## config.mk

```make
export PLATFORM = ihp-sg13g2
export DESIGN_NAME = if_id_fetch_stage_flat
export DESIGN_NICKNAME = d
export VERILOG_FILES = /design/src/rtl/if_id_fetch_stage_pkg.sv /design/src/rtl/if_id_fetch_stage_if.sv /design/src/rtl/if_id_fetch_stage_skid_buffer.sv /design/src/rtl/if_id_fetch_stage.sv /design/src/flat_wrapper.sv
export SDC_FILE = /design/constraint.sdc
export NUM_CORES = 1
export LEC_CHECK = 0
export BUFFER_PORTS_ARGS = -buffer_cell sg13g2_buf_4
export CORE_ASPECT_RATIO = 1.2
export CORE_MARGIN = 25
export CORE_UTILIZATION = 39
export CTS_BUF_LIST = sg13g2_buf_4
export DETAILED_ROUTE_END_ITERATION = 10
export GPL_TIMING_DRIVEN = 0
export MAX_ROUTING_LAYER = Metal4
export PLACE_DENSITY = 0.57
export SLEW_MARGIN = 15
export SYNTH_ARGS = -nofsm -noshare
export SYNTH_HDL_FRONTEND = slang
export SYNTH_SLANG_ARGS = --single-unit
```

## constraint.sdc

```tcl
create_clock -name clk -period 1.65 [get_ports clk]
set_clock_uncertainty 0.2 [all_clocks]
set_input_delay 0 -clock clk [delete_from_list [all_inputs] [get_ports clk]]
set_output_delay 0 -clock clk [all_outputs]
set_load 0.1 [all_outputs]
```

## src/rtl/if_id_fetch_stage_pkg.sv

```systemverilog
// rtl/if_id_fetch_stage_pkg.sv - shared widths, reset constants and fetch FSM encoding
package if_id_fetch_stage_pkg;

    localparam int ADDR_BITS  = 32;
    localparam int INSTR_BITS = 32;

    localparam logic [ADDR_BITS-1:0]  RESET_PC  = '0;
    localparam logic [INSTR_BITS-1:0] NOP_INSTR = '0;

    typedef enum logic [1:0] {
        ST_BOOT    = 2'd0,
        ST_FETCH   = 2'd1,
        ST_DISCARD = 2'd2
    } fetch_state_e;

    function automatic logic [31:0] sat_inc32(input logic [31:0] v);
        return (v == 32'hFFFF_FFFF) ? v : v + 32'd1;
    endfunction

endpackage

```

## src/rtl/if_id_fetch_stage_if.sv

```systemverilog
// rtl/if_id_fetch_stage_if.sv - instruction memory request/response bus
interface if_id_fetch_stage_if #(
    parameter int ADDR_BITS  = if_id_fetch_stage_pkg::ADDR_BITS,
    parameter int INSTR_BITS = if_id_fetch_stage_pkg::INSTR_BITS
) ();

    logic                  imem_req;
    logic [ADDR_BITS-1:0]  imem_addr;
    logic                  imem_ready;
    logic [INSTR_BITS-1:0] imem_rdata;

    modport master (output imem_req, output imem_addr, input imem_ready, input imem_rdata);
    modport slave  (input imem_req, input imem_addr, output imem_ready, output imem_rdata);

endinterface

```

## src/rtl/if_id_fetch_stage_skid_buffer.sv

```systemverilog
// rtl/if_id_fetch_stage_skid_buffer.sv - one-entry holding register for a response taken under hold
module if_skid_buffer #(
    parameter int ADDR_BITS  = if_id_fetch_stage_pkg::ADDR_BITS,
    parameter int INSTR_BITS = if_id_fetch_stage_pkg::INSTR_BITS
) (
    input  logic                  clk,
    input  logic                  rst,
    input  logic                  load,
    input  logic                  drop,
    input  logic [INSTR_BITS-1:0] load_instr,
    input  logic [ADDR_BITS-1:0]  load_pc,
    output logic                  valid,
    output logic [INSTR_BITS-1:0] instr,
    output logic [ADDR_BITS-1:0]  pc
);

    logic                  valid_q, valid_d;
    logic [INSTR_BITS-1:0] instr_q, instr_d;
    logic [ADDR_BITS-1:0]  pc_q, pc_d;

    // drop wins so a redirect or delivery in the same cycle never leaves a stale entry
    always_comb begin
        valid_d = valid_q;
        instr_d = instr_q;
        pc_d    = pc_q;
        if (drop) begin
            valid_d = 1'b0;
        end else if (load) begin
            valid_d = 1'b1;
            instr_d = load_instr;
            pc_d    = load_pc;
        end
    end

    always_ff @(posedge clk) begin
        if (rst) begin
            valid_q <= 1'b0;
            instr_q <= '0;
            pc_q    <= '0;
        end else begin
            valid_q <= valid_d;
            instr_q <= instr_d;
            pc_q    <= pc_d;
        end
    end

    assign valid = valid_q;
    assign instr = instr_q;
    assign pc    = pc_q;

endmodule

```

## src/rtl/if_id_fetch_stage.sv

```systemverilog
// rtl/if_id_fetch_stage.sv - MIPS fetch stage: PC, fetch FSM, skid entry and IF/ID register
// Optional saturating performance counters when FETCH_PERF_CNT_EN is defined.
module if_id_fetch_stage #(
    parameter int                    ADDR_BITS  = if_id_fetch_stage_pkg::ADDR_BITS,
    parameter int                    INSTR_BITS = if_id_fetch_stage_pkg::INSTR_BITS,
    parameter logic [ADDR_BITS-1:0]  RESET_PC   = if_id_fetch_stage_pkg::RESET_PC,
    parameter logic [INSTR_BITS-1:0] NOP_INSTR  = if_id_fetch_stage_pkg::NOP_INSTR
) (
    input  logic                  clk,
    input  logic                  rst,
    input  logic                  hold,
    input  logic                  branch_taken,
    input  logic [ADDR_BITS-1:0]  branch_target,
    if_id_fetch_stage_if.master   imem,
    output logic [ADDR_BITS-1:0]  pc,
    output logic [INSTR_BITS-1:0] if_id_instr,
    output logic [ADDR_BITS-1:0]  if_id_pc4,
    output logic                  if_id_valid,
    output logic                  fetch_stall
`ifdef FETCH_PERF_CNT_EN
    ,
    output logic [31:0]           perf_stall_cnt,
    output logic [31:0]           perf_hold_cnt,
    output logic [31:0]           perf_flush_cnt
`endif
);

    import if_id_fetch_stage_pkg::*;

    localparam logic [ADDR_BITS-1:0] PC_STEP = ADDR_BITS'(4);

    fetch_state_e          state_q, state_d;
    logic [ADDR_BITS-1:0]  pc_q, pc_d;
    logic [INSTR_BITS-1:0] instr_q, instr_d;
    logic [ADDR_BITS-1:0]  pc4_q, pc4_d;
    logic                  valid_q, valid_d;
    logic                  stall_q, stall_d;
    logic                  req_q, req_d;

    logic                  redirect, stall_evt;
    logic                  skid_load, skid_drop, skid_valid;
    logic [INSTR_BITS-1:0] skid_instr;
    logic [ADDR_BITS-1:0]  skid_pc;

    assign redirect = branch_taken & ~hold;

    if_skid_buffer #(.ADDR_BITS(ADDR_BITS), .INSTR_BITS(INSTR_BITS)) u_skid (
        .clk        (clk),
        .rst        (rst),
        .load       (skid_load),
        .drop       (skid_drop),
        .load_instr (imem.imem_rdata),
        .load_pc    (pc_q),
        .valid      (skid_valid),
        .instr      (skid_instr),
        .pc         (skid_pc)
    );

    always_comb begin
        state_d   = state_q;
        pc_d      = pc_q;
        instr_d   = instr_q;
        pc4_d     = pc4_q;
        valid_d   = valid_q;
        stall_d   = stall_q;
        skid_load = 1'b0;
        skid_drop = 1'b0;
        stall_evt = 1'b0;
        if (redirect) begin
            pc_d      = branch_target;
            instr_d   = NOP_INSTR;
            pc4_d     = '0;
            valid_d   = 1'b0;
            stall_d   = 1'b0;
            skid_drop = 1'b1;
            state_d   = (req_q && !imem.imem_ready) ? ST_DISCARD : ST_FETCH;
        end else if (state_q == ST_DISCARD) begin
            // the stale response is consumed even under hold so it cannot be mistaken for the target
            if (imem.imem_ready) state_d = ST_FETCH;
        end else if (hold) begin
            skid_load = (state_q == ST_FETCH) && imem.imem_ready && !skid_valid;
        end else if (state_q == ST_BOOT) begin
            state_d = ST_FETCH;
        end else if (skid_valid) begin
            instr_d   = skid_instr;
            pc4_d     = skid_pc + PC_STEP;
            valid_d   = 1'b1;
            stall_d   = 1'b0;
            pc_d      = skid_pc + PC_STEP;
            skid_drop = 1'b1;
        end else if (imem.imem_ready) begin
            instr_d = imem.imem_rdata;
            pc4_d   = pc_q + PC_STEP;
            valid_d = 1'b1;
            stall_d = 1'b0;
            pc_d    = pc_q + PC_STEP;
        end else begin
            instr_d   = NOP_INSTR;
            pc4_d     = '0;
            valid_d   = 1'b0;
            stall_d   = 1'b1;
            stall_evt = 1'b1;
        end
        req_d = (state_d != ST_BOOT);
    end

    always_ff @(posedge clk) begin
        if (rst) begin
            state_q <= ST_BOOT;
            pc_q    <= RESET_PC;
            instr_q <= NOP_INSTR;
            pc4_q   <= '0;
            valid_q <= 1'b0;
            stall_q <= 1'b0;
            req_q   <= 1'b0;
        end else begin
            state_q <= state_d;
            pc_q    <= pc_d;
            instr_q <= instr_d;
            pc4_q   <= pc4_d;
            valid_q <= valid_d;
            stall_q <= stall_d;
            req_q   <= req_d;
        end
    end

    assign imem.imem_req  = req_q;
    assign imem.imem_addr = pc_q;
    assign pc             = pc_q;
    assign if_id_instr    = instr_q;
    assign if_id_pc4      = pc4_q;
    assign if_id_valid    = valid_q;
    assign fetch_stall    = stall_q;

`ifdef FETCH_PERF_CNT_EN
    logic [31:0] stall_cnt_q, stall_cnt_d;
    logic [31:0] hold_cnt_q, hold_cnt_d;
    logic [31:0] flush_cnt_q, flush_cnt_d;

    always_comb begin
        stall_cnt_d = stall_evt ? sat_inc32(stall_cnt_q) : stall_cnt_q;
        hold_cnt_d  = hold      ? sat_inc32(hold_cnt_q)  : hold_cnt_q;
        flush_cnt_d = redirect  ? sat_inc32(flush_cnt_q) : flush_cnt_q;
    end

    always_ff @(posedge clk) begin
        if (rst) begin
            stall_cnt_q <= '0;
            hold_cnt_q  <= '0;
            flush_cnt_q <= '0;
        end else begin
            stall_cnt_q <= stall_cnt_d;
            hold_cnt_q  <= hold_cnt_d;
            flush_cnt_q <= flush_cnt_d;
        end
    end

    assign perf_stall_cnt = stall_cnt_q;
    assign perf_hold_cnt  = hold_cnt_q;
    assign perf_flush_cnt = flush_cnt_q;
`endif

endmodule
```

## src/flat_wrapper.sv

```systemverilog
// flat-port wrapper written by rule: the top's interface ports become plain ports
module if_id_fetch_stage_flat import if_id_fetch_stage_pkg::*;
#(
    parameter int                    ADDR_BITS  = if_id_fetch_stage_pkg::ADDR_BITS,
    parameter int                    INSTR_BITS = if_id_fetch_stage_pkg::INSTR_BITS,
    parameter logic [ADDR_BITS-1:0]  RESET_PC   = if_id_fetch_stage_pkg::RESET_PC,
    parameter logic [INSTR_BITS-1:0] NOP_INSTR  = if_id_fetch_stage_pkg::NOP_INSTR
)
  (clk, rst, hold, branch_taken, branch_target, pc, if_id_instr, if_id_pc4, if_id_valid, fetch_stall, imem_imem_req, imem_imem_addr, imem_imem_ready, imem_imem_rdata);
  if_id_fetch_stage_if #(.ADDR_BITS(ADDR_BITS), .INSTR_BITS(INSTR_BITS)) imem_i ();
  input  logic clk;
  input  logic rst;
  input  logic hold;
  input  logic branch_taken;
  input  logic [ADDR_BITS-1:0] branch_target;
  output logic [ADDR_BITS-1:0] pc;
  output logic [INSTR_BITS-1:0] if_id_instr;
  output logic [ADDR_BITS-1:0] if_id_pc4;
  output logic if_id_valid;
  output logic fetch_stall;
  output wire logic [$bits(imem_i.imem_req)-1:0] imem_imem_req;
  output wire logic [$bits(imem_i.imem_addr)-1:0] imem_imem_addr;
  input wire logic [$bits(imem_i.imem_ready)-1:0] imem_imem_ready;
  input wire logic [$bits(imem_i.imem_rdata)-1:0] imem_imem_rdata;
  assign imem_imem_req = imem_i.imem_req;
  assign imem_imem_addr = imem_i.imem_addr;
  assign imem_i.imem_ready = imem_imem_ready;
  assign imem_i.imem_rdata = imem_imem_rdata;
  if_id_fetch_stage #(.ADDR_BITS(ADDR_BITS), .INSTR_BITS(INSTR_BITS), .RESET_PC(RESET_PC), .NOP_INSTR(NOP_INSTR)) u_core (.clk(clk), .rst(rst), .hold(hold), .branch_taken(branch_taken), .branch_target(branch_target), .imem(imem_i), .pc(pc), .if_id_instr(if_id_instr), .if_id_pc4(if_id_pc4), .if_id_valid(if_id_valid), .fetch_stall(fetch_stall));
endmodule
```

==> run metrics, run 1 <==
H-tree depth=5; Setup-failing EPs final=2; Synth top area share=49.7%; final non-filler cell total=1726; hold crit path type=in -> reg; nets=1785; post-route antenna net violation count=0; RSZ-0062 raised after global routing=true; PwrDens=374 nW/um^2; mapped cell area=between 15000 and 20000 sq um; Int Power=a little over 7000 uW; # port buffers=~200; IO Pins=200; most frequent cells in the layout=buf_4, nand2_1, buf_1; Fill cells=2253; Die ar.=around 65000 sq um; Reg clk slew, reported paths=0.04 ns; Yosys reg bits=166; Clock Path Buffers=3; Vias/cell=approximately 5.6; vias in the first global route=9840; Worst Max-Slew Pin Slew=0.292 ns; Mapped Cells=around 1100; commonest non-fill, non-tap cell in the layout=buf_4; Synth area leaders=dfrbpq_1, nand2_1, buf_1; fin worst setup slack=-0.0159 ns; dominant cell type by area after synthesis=dfrbpq_1; worst skew pair latency=0.41 ns; Rel. slew slack=88.4%; critical path class=reg -> reg; DR iter-0 viols=551; switching share of power=21.9%; initial core utilization=40.1%; HPWL Detailed=39600 um; Antenna diodes=0; grt total ovfl=0; crit path capture type=flip-flop; synth-to-layout area growth=51.8%; R2R setup slack=-0.02 ns; # Taps=0; Combinational Power Share=15.3%; placed cells=1487; final worst-path cycle share=101%; WP data arrival=1.74 ns; final core utilization=60.8%; Residual DRC=0; CP cell instances=buf_8, nand4_1, buf_4, nor4_2, buf_4, buf_8, nand3_1, xnor2_1, a22oi_1, nand2_1; die width=237 um; Net Sw Power=about 2000 uW; fraction of layout cells with a size suffix above 1=22.1%; Final Hold Fails=0; synthesis warning total=1; Clk network pwr share=23.9%; wl on Metal2=27600 um; area occupied by multi-input gates=7200 sq um; outcome=complete, but fails checks; CTS buffer count=49; CTS tree=built; global-route wire length before repair=75300 um; initial antenna violation count=0; synth unique cells=29; core area=40800 sq um; Placer Congestion=around 0.64; Critical Path RT=~1.7 ns; die height=274 um; wire length on Metal4=just over 2000 um; Routed WL=51200 um; slowest CP cell=dfrbpq_2; Sequential Power Share=roughly three fifths; max_cap viols=0; Lkg Pwr=1.16 uW; critical path startpoint category=flip-flop; clock tree sinks=166; Slew Limit Fails=0; Max VDD drop=14200 uV; routed vias=~9700; pins over their fanout limit=1; overall power=~9300 uW; clock root cell=buf_4; num rows=58; Fin Setup TNS=-0.0249 ns; fmax=~0.6 GHz; FF+latch area=8190 sq um; pin count of the biggest net entering global routing=17; syn avg cell area=between 15 and 20 sq um; drt pass-1 iters=5; pre-CTS setup slack=-0.434 ns; minimum clock period=1.67 ns; routed len/inst=29.7 um; Metal3 wire len=between 20000 and 25000 um; crit path max fanout=6; biggest cell delay along the critical path=0.20 ns; failing checks=max-fanout violations, negative setup slack; sequential share of the synthesized area=49.7%; Total GRT Usage=14.2%
[final timing paths]
kind,from,cells past startpoint,to
min reg2reg,u_core.if_id_pc4[29]$_SDFFE_PP0P_,2,u_core.if_id_pc4[29]$_SDFFE_PP0P_
max,u_core.imem.imem_addr[2]$_SDFFE_PP0P_,10,u_core.if_id_pc4[26]$_SDFFE_PP0P_
max reg2reg,u_core.imem.imem_addr[2]$_SDFFE_PP0P_,10,u_core.if_id_pc4[26]$_SDFFE_PP0P_
min,branch_target[14],4,u_core.imem.imem_addr[14]$_SDFFE_PP0P_
[state kept, by name, indices dropped and copies added, names as in the netlist]
signal                 flops
u_core.u_skid.pc          32
u_core.imem.imem_addr     32
u_core.fetch_stall         1
u_core.if_id_instr        32
u_core.u_skid.valid        1
u_core.state_q             2
u_core.if_id_valid         1
u_core.u_skid.instr       32
u_core.imem.imem_req       1
u_core.if_id_pc4          32
[kinds of logic after synthesis]
family | count (synthesis) | synth area share [%]
buf+inv | 152 | 7.07
simple gates | 463 | 23.9
xor+xnor | 54 | 4.79
mux | 11 | 1.22
other cells | 1 | 0.0444
compound gates | 206 | 13.2
flops | 166 | 49.7
[synth_stat cells (all sizes together)]
master  count
and4       11
dfrbpq    166
xor2       16
nor2       59
a22oi      38
xnor2      38
nand4      20
mux2       11
nor2b      39
nor4       11
buf       135
o21ai      50
a21oi      76
tiehi       1
a221oi     35
and3       10
or2        13
inv        17
nand2b      5
and2       30
nor3       45
a21o        7
nand3      23
nand2     197
[worst max-delay path, delay by kind of cell, from the launching register on]
family	cells	cell delay, ns
compound gates	1	0.19
xor+xnor	1	0.11
buf+inv	4	0.43
flops	1	0.20
simple gates	4	0.40
[per-layer routing]
metal | global-route usage, % | share of wire [%]
Metal5 | - | 0
Metal4 | 0.597 | 4.0
Metal3 | 15.5 | 42
Metal2 | 26.2 | 54
[through the flow]
stage | hold slack, ns | instance area [sq um]
final | 0.0293 | 24800
after global routing | 0.00967 | 24800
after CTS | 0.000494 | 24300
after detailed placement | -0.0229 | 21000
after global placement | -0.0261 | 20500
after floorplan | -0.0942 | 17600
[area by class of cell]
| class | instances | share of cell area (%) |
|---|---|---|
| repair buffers | 465 | 25.8 |
| inverters | 17 | 0.380 |
| tie cells | 166 | 4.85 |
| clock inverters | 12 | 0.263 |
| plain buffers | 117 | 3.86 |
| flip-flops and latches | 166 | 33.0 |
| multi-input cells | 734 | 29.0 |
| clock buffers | 49 | 2.86 |
[power by group through the flow]
stage	registers (uW)	logic [uW]	clock network [uW]
after CTS	5640	1400	2240
after floorplan	5970	477	0
after global routing	5650	1510	2420
after detailed placement	5710	1190	0
after global placement	5710	1130	0
final	5650	1420	2220
[what timing repair did]
item / in CTS / in global routing
hold endpoints to repair: 111 / 1
setup endpoints to repair: 145 / 134
hold buffers: 134 / 1
resized for setup: 69 / 62
setup buffers: 23 / 38
pin swaps: 19 / 37
(Power assumes the default switching activity.)
==> inputs of run 2 (changes only) <==
--- a/config.mk
+++ b/config.mk
@@ -14,6 +14,7 @@
 export GPL_TIMING_DRIVEN = 0
 export MAX_ROUTING_LAYER = Metal4
 export PLACE_DENSITY = 0.57
+export SETUP_SLACK_MARGIN = 0.1
 export SLEW_MARGIN = 15
 export SYNTH_ARGS = -nofsm -noshare
 export SYNTH_HDL_FRONTEND = slang
==> run metrics, run 2 (same netlist as run 1, synthesis figures left out) <==
outcome=complete, but fails checks; failing checks=max-fanout violations, negative setup slack; Routed WL=51400 um; Max VDD drop=between 5000 and 6000 uV; Lkg Pwr=1.15 uW; routed vias=9655; Residual DRC=0; crit path capture type=flip-flop; area occupied by multi-input gates=~7200 sq um; worst skew pair latency=roughly 0.4 ns; clock tree sinks=166; Reg clk slew, reported paths=0.04 ns; die height=274 um; vias in the first global route=9757; synth-to-layout area growth=55.8%; crit path max fanout=7; HP Start=branch_target[16]; WP data arrival=1.85 ns; Fill cells=2176; Placer Congestion=0.640; die width=237 um; Fin Setup TNS=-0.230 ns; Worst Hold Depth=4; fmax=~0.56 GHz; Setup-failing EPs final=10; Worst Max-Slew Pin Slew=0.275 ns; post-route antenna net violation count=0; minimum clock period=1.78 ns; Die ar.=65000 sq um; Critical Path RT=roughly 1.7 ns; most frequent cells in the layout=buf_4, nand2_1, buf_1; critical path startpoint category=flip-flop; RSZ-0062 raised after global routing=true; # Taps=0; pin count of the biggest net entering global routing=17; initial antenna violation count=0; Vias/cell=5.53; commonest non-fill, non-tap cell in the layout=buf_4; Antenna diodes=0; critical path class=reg -> reg; drt pass-1 iters=4; IO Pins=200; fraction of layout cells with a size suffix above 1=23.8%; fin worst setup slack=-0.133 ns; H-tree depth=5; hold crit path type=in -> reg; Final Hold Fails=0; core area=40800 sq um; Rel. slew slack=around 90%; HPWL Detailed=39300 um; Total GRT Usage=between 10 and 15%; R2R depth=18; Critical R2R Launch=u_core.u_skid.pc[2]$_SDFFE_PP0P_; grt total ovfl=0; CTS buffer count=49; Hold EP=u_core.imem.imem_addr[16]$_SDFFE_PP0P_; Worst Hold Slack=between 0.02 and 0.025 ns; FF+latch area=8180 sq um; pins over their fanout limit=1; clock root cell=buf_4; nets=around 1800; max_cap viols=0; routed len/inst=29.4 um; Clock Path Buffers=3; Slew Limit Fails=0; pre-CTS setup slack=-0.502 ns; final worst-path cycle share=108%; # port buffers=198; DR iter-0 viols=roughly 560; global-route wire length before repair=74000 um; RR Endpoint=u_core.u_skid.pc[2]$_SDFFE_PP0P_; R2R setup slack=-0.13 ns; CTS tree=built; PwrDens=roughly 370 nW/um^2; initial core utilization=between 40% and 50%; num rows=58
-- run 2: power breakdown --
group          total, uW  internal, uW  switching, uW
Sequential          5640          5580           65.2
Combinational       1460           592            868
Clock               2210          1110           1100
-- run 2: how the worst max path moves through the flow --
stage                                               start                                endpoint  slack, ns  depth (start not counted)
global placement    u_core.imem.imem_addr[3]$_SDFFE_PP0P_       u_core.if_id_pc4[24]$_SDFFE_PP0P_      -0.37                          7
CTS                 u_core.imem.imem_addr[4]$_SDFFE_PP0P_       u_core.if_id_pc4[30]$_SDFFE_PP0P_     -0.002                          9
finish                   u_core.u_skid.pc[2]$_SDFFE_PP0P_        u_core.u_skid.pc[2]$_SDFFE_PP0P_      -0.13                         18
detailed placement                        imem_imem_ready        u_core.if_id_pc4[5]$_SDFFE_PP0P_      -0.50                         11
global route             u_core.u_skid.pc[2]$_SDFFE_PP0P_        u_core.u_skid.pc[2]$_SDFFE_PP0P_      -0.24                         18
floorplan           u_core.imem.imem_addr[4]$_SDFFE_PP0P_  u_core.imem.imem_addr[24]$_SDFFE_PP0P_      -0.10                          7
-- run 2: per-layer routing --
layer / GRT usage [%] / wire [um] / vias up
Metal5: - / 0 / -
Metal4: 0.315 / 2270 / 0
Metal3: 15.6 / 21700 / 291
Metal2: 25.6 / 27500 / 4453
Metal1: - / - / 4911
-- run 2: through the flow --
stage / area [sq um] / power, uW / utilization (%) / instances
2_1_floorplan: 17600 / 6450 / - / 1218
3_3_place_gp: 20500 / 6850 / 50.2 / 1416
3_5_place_dp: 21000 / 6900 / 51.5 / 1487
4_1_cts: 24600 / 9280 / 60.4 / 1700
5_1_grt: 25500 / 9610 / 62.4 / 1747
6_report: 25500 / 9310 / 62.4 / 1747
-- run 2: layout make-up --
| class | count | area share (%) |
|---|---|---|
| sequential | 166 | 32.1 |
| clock buffer | 49 | 2.79 |
| buffer | 135 | 5.96 |
| clock inverter | 13 | 0.278 |
| timing repair buffer | 467 | 25.4 |
| multi-input combinational | 734 | 28.4 |
| tie | 166 | 4.73 |
| inverter | 17 | 0.363 |
-- run 2: timing repair --
item                                    CTS  global route
pin swaps                                42            43
setup buffers                            33            46
resized for setup                       138            75
endpoints found under the setup margin  157           145
endpoints found under the hold margin   112             1
gates cloned                              0             0
hold buffers                            118             1
-- run 2: worst max-delay path: stages, from the launching register on --
cell and delay, ns:
dfrbpq_1 0.19, buf_8 0.08, buf_1 0.08, buf_1 0.09
buf_1 0.08, buf_1 0.07, buf_1 0.07, buf_1 0.07
buf_1 0.07, buf_1 0.08, buf_1 0.08, buf_1 0.06
buf_1 0.06, buf_1 0.07, buf_1 0.07, buf_1 0.07
buf_1 0.07, nand2_1 0.05, a21oi_1 0.06
==> inputs of run 3 (changes only) <==
--- a/config.mk
+++ b/config.mk
@@ -5,6 +5,7 @@
 export SDC_FILE = /design/constraint.sdc
 export NUM_CORES = 1
 export LEC_CHECK = 0
+export ABC_AREA = 1
 export BUFFER_PORTS_ARGS = -buffer_cell sg13g2_buf_4
 export CORE_ASPECT_RATIO = 1.2
 export CORE_MARGIN = 25
@@ -13,7 +14,7 @@
 export DETAILED_ROUTE_END_ITERATION = 10
 export GPL_TIMING_DRIVEN = 0
 export MAX_ROUTING_LAYER = Metal4
-export PLACE_DENSITY = 0.57
+export PLACE_DENSITY = 0.58
 export SETUP_SLACK_MARGIN = 0.1
 export SLEW_MARGIN = 15
 export SYNTH_ARGS = -nofsm -noshare
==> run metrics, run 3 <==
outcome=complete, but fails checks; failing checks=negative hold slack, max-fanout violations, negative setup slack; Combinational Power Share=14.4%; Vias/cell=about 5.5; DR iter-0 viols=around 730; most frequent cells in the layout=buf_4, buf_1, tiehi; CTS tree=built; # Taps=0; worst path bufs/invs=33; die height=~270 um; global-route wire length before repair=70000 um; minimum clock period=~3.3 ns; wl on Metal2=between 20000 and 30000 um; mapped cell area=15000 sq um; overall power=between 9000 and 10000 uW; Clk network pwr share=about a quarter; switching share of power=between 20% and 30%; Worst Hold Slack=-0.00105 ns; highest routing layer actually used=Metal4; WP data arrival=3.34 ns; IO Pins=200; routed len/inst=27.6 um; ys flop type=dfrbpq_1; Routed WL=slightly below 50000 um; final core utilization=65.3%; synth-to-layout area growth=64.1%; RSZ-0062 raised after global routing=true; wire length on Metal4=3830 um; H-tree depth=5; Int Power=7220 uW; CTS buffer count=49; critical path startpoint category=flip-flop; Yosys reg bits=166; Lkg Pwr=between 1 and 1.5 uW; synthesis warning total=1; final worst-path cycle share=198%; Net Sw Power=between 1500 and 2000 uW; commonest non-fill, non-tap cell in the layout=buf_4; grt total ovfl=0; Mapped Cells=977; max_cap viols=0; fraction of layout cells with a size suffix above 1=25.4%; commonest cells in the netlist=dfrbpq_1, inv_1, o21ai_1, a21oi_1, nand2_1; crit path capture type=flip-flop; biggest cell delay along the critical path=around 0.2 ns; core area=37800 sq um; hold crit path type=in -> reg; drt pass-1 iters=5; dominant cell type by area after synthesis=dfrbpq_1; Setup-failing EPs final=58; Residual DRC=0; pin count of the biggest net entering global routing=17; Largest delay share family, worst path=buffers and inverters; Synth area leaders=dfrbpq_1, o21ai_1, a21oi_1; clock root cell=buf_4; slowest CP cell=dfrbpq_2; die width=229 um; count leader, synth=dfrbpq_1; syn avg cell area=15.4 sq um; sequential share of the synthesized area=a little over half; crit path max fanout=2; post-route cell area=24700 sq um; nets=1844; initial core utilization=39.8%; post-route antenna net violation count=0; fmax=0.306 GHz; Rel. slew slack=86.9%; initial antenna violation count=0; Reg clk slew, reported paths=around 0.05 ns; Sequential Power Share=62.0%; Die ar.=60800 sq um; placed instance area=19600 sq um; Total GRT Usage=14.2%; vias in the first global route=9477; Synth top area share=54.1%; HPWL Detailed=between 30000 and 40000 um; # port buffers=198; Antenna diodes=0; most frequent cell on the critical path=buf_1; pins over their fanout limit=1; Max VDD drop=7660 uV; num rows=56; fin worst setup slack=-1.62 ns; Placer Congestion=0.689; PwrDens=371 nW/um^2; Clock Path Buffers=3; Metal3 wire len=19100 um; Worst Max-Slew Pin Slew=~0.33 ns; worst skew pair latency=0.41 ns; Slew Limit Fails=0; clock tree sinks=166; routed vias=9721; Critical Path RT=1.73 ns; Final Hold Fails=1; synth unique cells=24; pre-CTS setup slack=-1.65 ns; critical path class=reg -> reg
-- run 3: cell types whose count changed in the layout (fill, tap and decap cells not counted), moves of 38 or more --
cell	before	now
nand2_1	191	62
xnor2_1	38	0
inv_1	30	114
buf_2	34	82
buf_1	179	227
o21ai_1	50	117
-- run 3: power by group through the flow --
| stage | sequential [uW] | combinational, uW | clock (uW) |
|---|---|---|---|
| 2_1_floorplan | 5940 | 455 | 0 |
| 3_3_place_gp | 5750 | 1020 | 0 |
| 3_5_place_dp | 5750 | 1060 | 0 |
| 4_1_cts | 5680 | 1270 | 2190 |
| 5_1_grt | 5680 | 1400 | 2390 |
| 6_report | 5680 | 1320 | 2170 |
-- run 3: per-layer routing --
| layer | vias to the layer above | global-route usage, % |
|---|---|---|
| Metal1 | 4886 | - |
| Metal2 | 4390 | 27.4 |
| Metal3 | 445 | 14.5 |
| Metal4 | 0 | 0.536 |
| Metal5 | - | - |
-- run 3: layout make-up --
type	count	area [sq um]
inverters	122	724
repair buffers	582	7370
plain buffers	94	786
flip-flops and latches	166	8150
clock buffers	49	711
multi-input cells	594	5710
tie cells	166	1200
clock inverters	7	38.1
fillers	1902	13100
-- run 3: through the flow --
| step | instances | setup TNS, ns |
|---|---|---|
| finish | 1780 | -57.71 |
| global route | 1780 | -66.78 |
| CTS | 1712 | -42.57 |
| detailed placement | 1402 | -59.83 |
| global placement | 1340 | -51.50 |
| floorplan | 1142 | -27.47 |
-- run 3: worst min-delay path: stages --
cell	delay, ns
buf_4	0.06
nand2_1	0.12
inv_2	0.14
nand3_1	0.07
a21oi_1	0.08
nand2b_1	0.09
-- run 3: final timing paths --
path                                         start                                    end  slack [ns]  depth (start not counted)
setup / recovery  u_core.u_skid.pc[3]$_SDFFE_PP0P_  u_core.imem.imem_addr[4]$_SDFFE_PP0P_       -1.62                         38
hold / removal                        branch_taken        u_core.imem.imem_req$_SDFF_PP0_      -0.001                          6
setup reg to reg  u_core.u_skid.pc[3]$_SDFFE_PP0P_  u_core.imem.imem_addr[4]$_SDFFE_PP0P_       -1.62                         38
hold reg to reg   u_core.if_id_pc4[8]$_SDFFE_PP0P_       u_core.if_id_pc4[8]$_SDFFE_PP0P_        0.10                          2
-- run 3: logic make-up (layout without fill, tap and decap cells) --
logic type	after synthesis	count (layout)	synth area share (%)
AND/OR/NAND/NOR	290	290	16.2
flip-flops	166	166	54.1
other	1	166	0.0483
buffers and inverters	216	854	9.23
AO/OA/AOI/OAI	304	304	20.4
-- run 3: repair_timing --
action / in CTS / in global routing
hold buffers: 119 / 10
endpoints found under the setup margin: 153 / 145
setup buffers: 135 / 58
resized for setup: 89 / 130
endpoints found under the hold margin: 126 / 10
pin swaps: 36 / 48
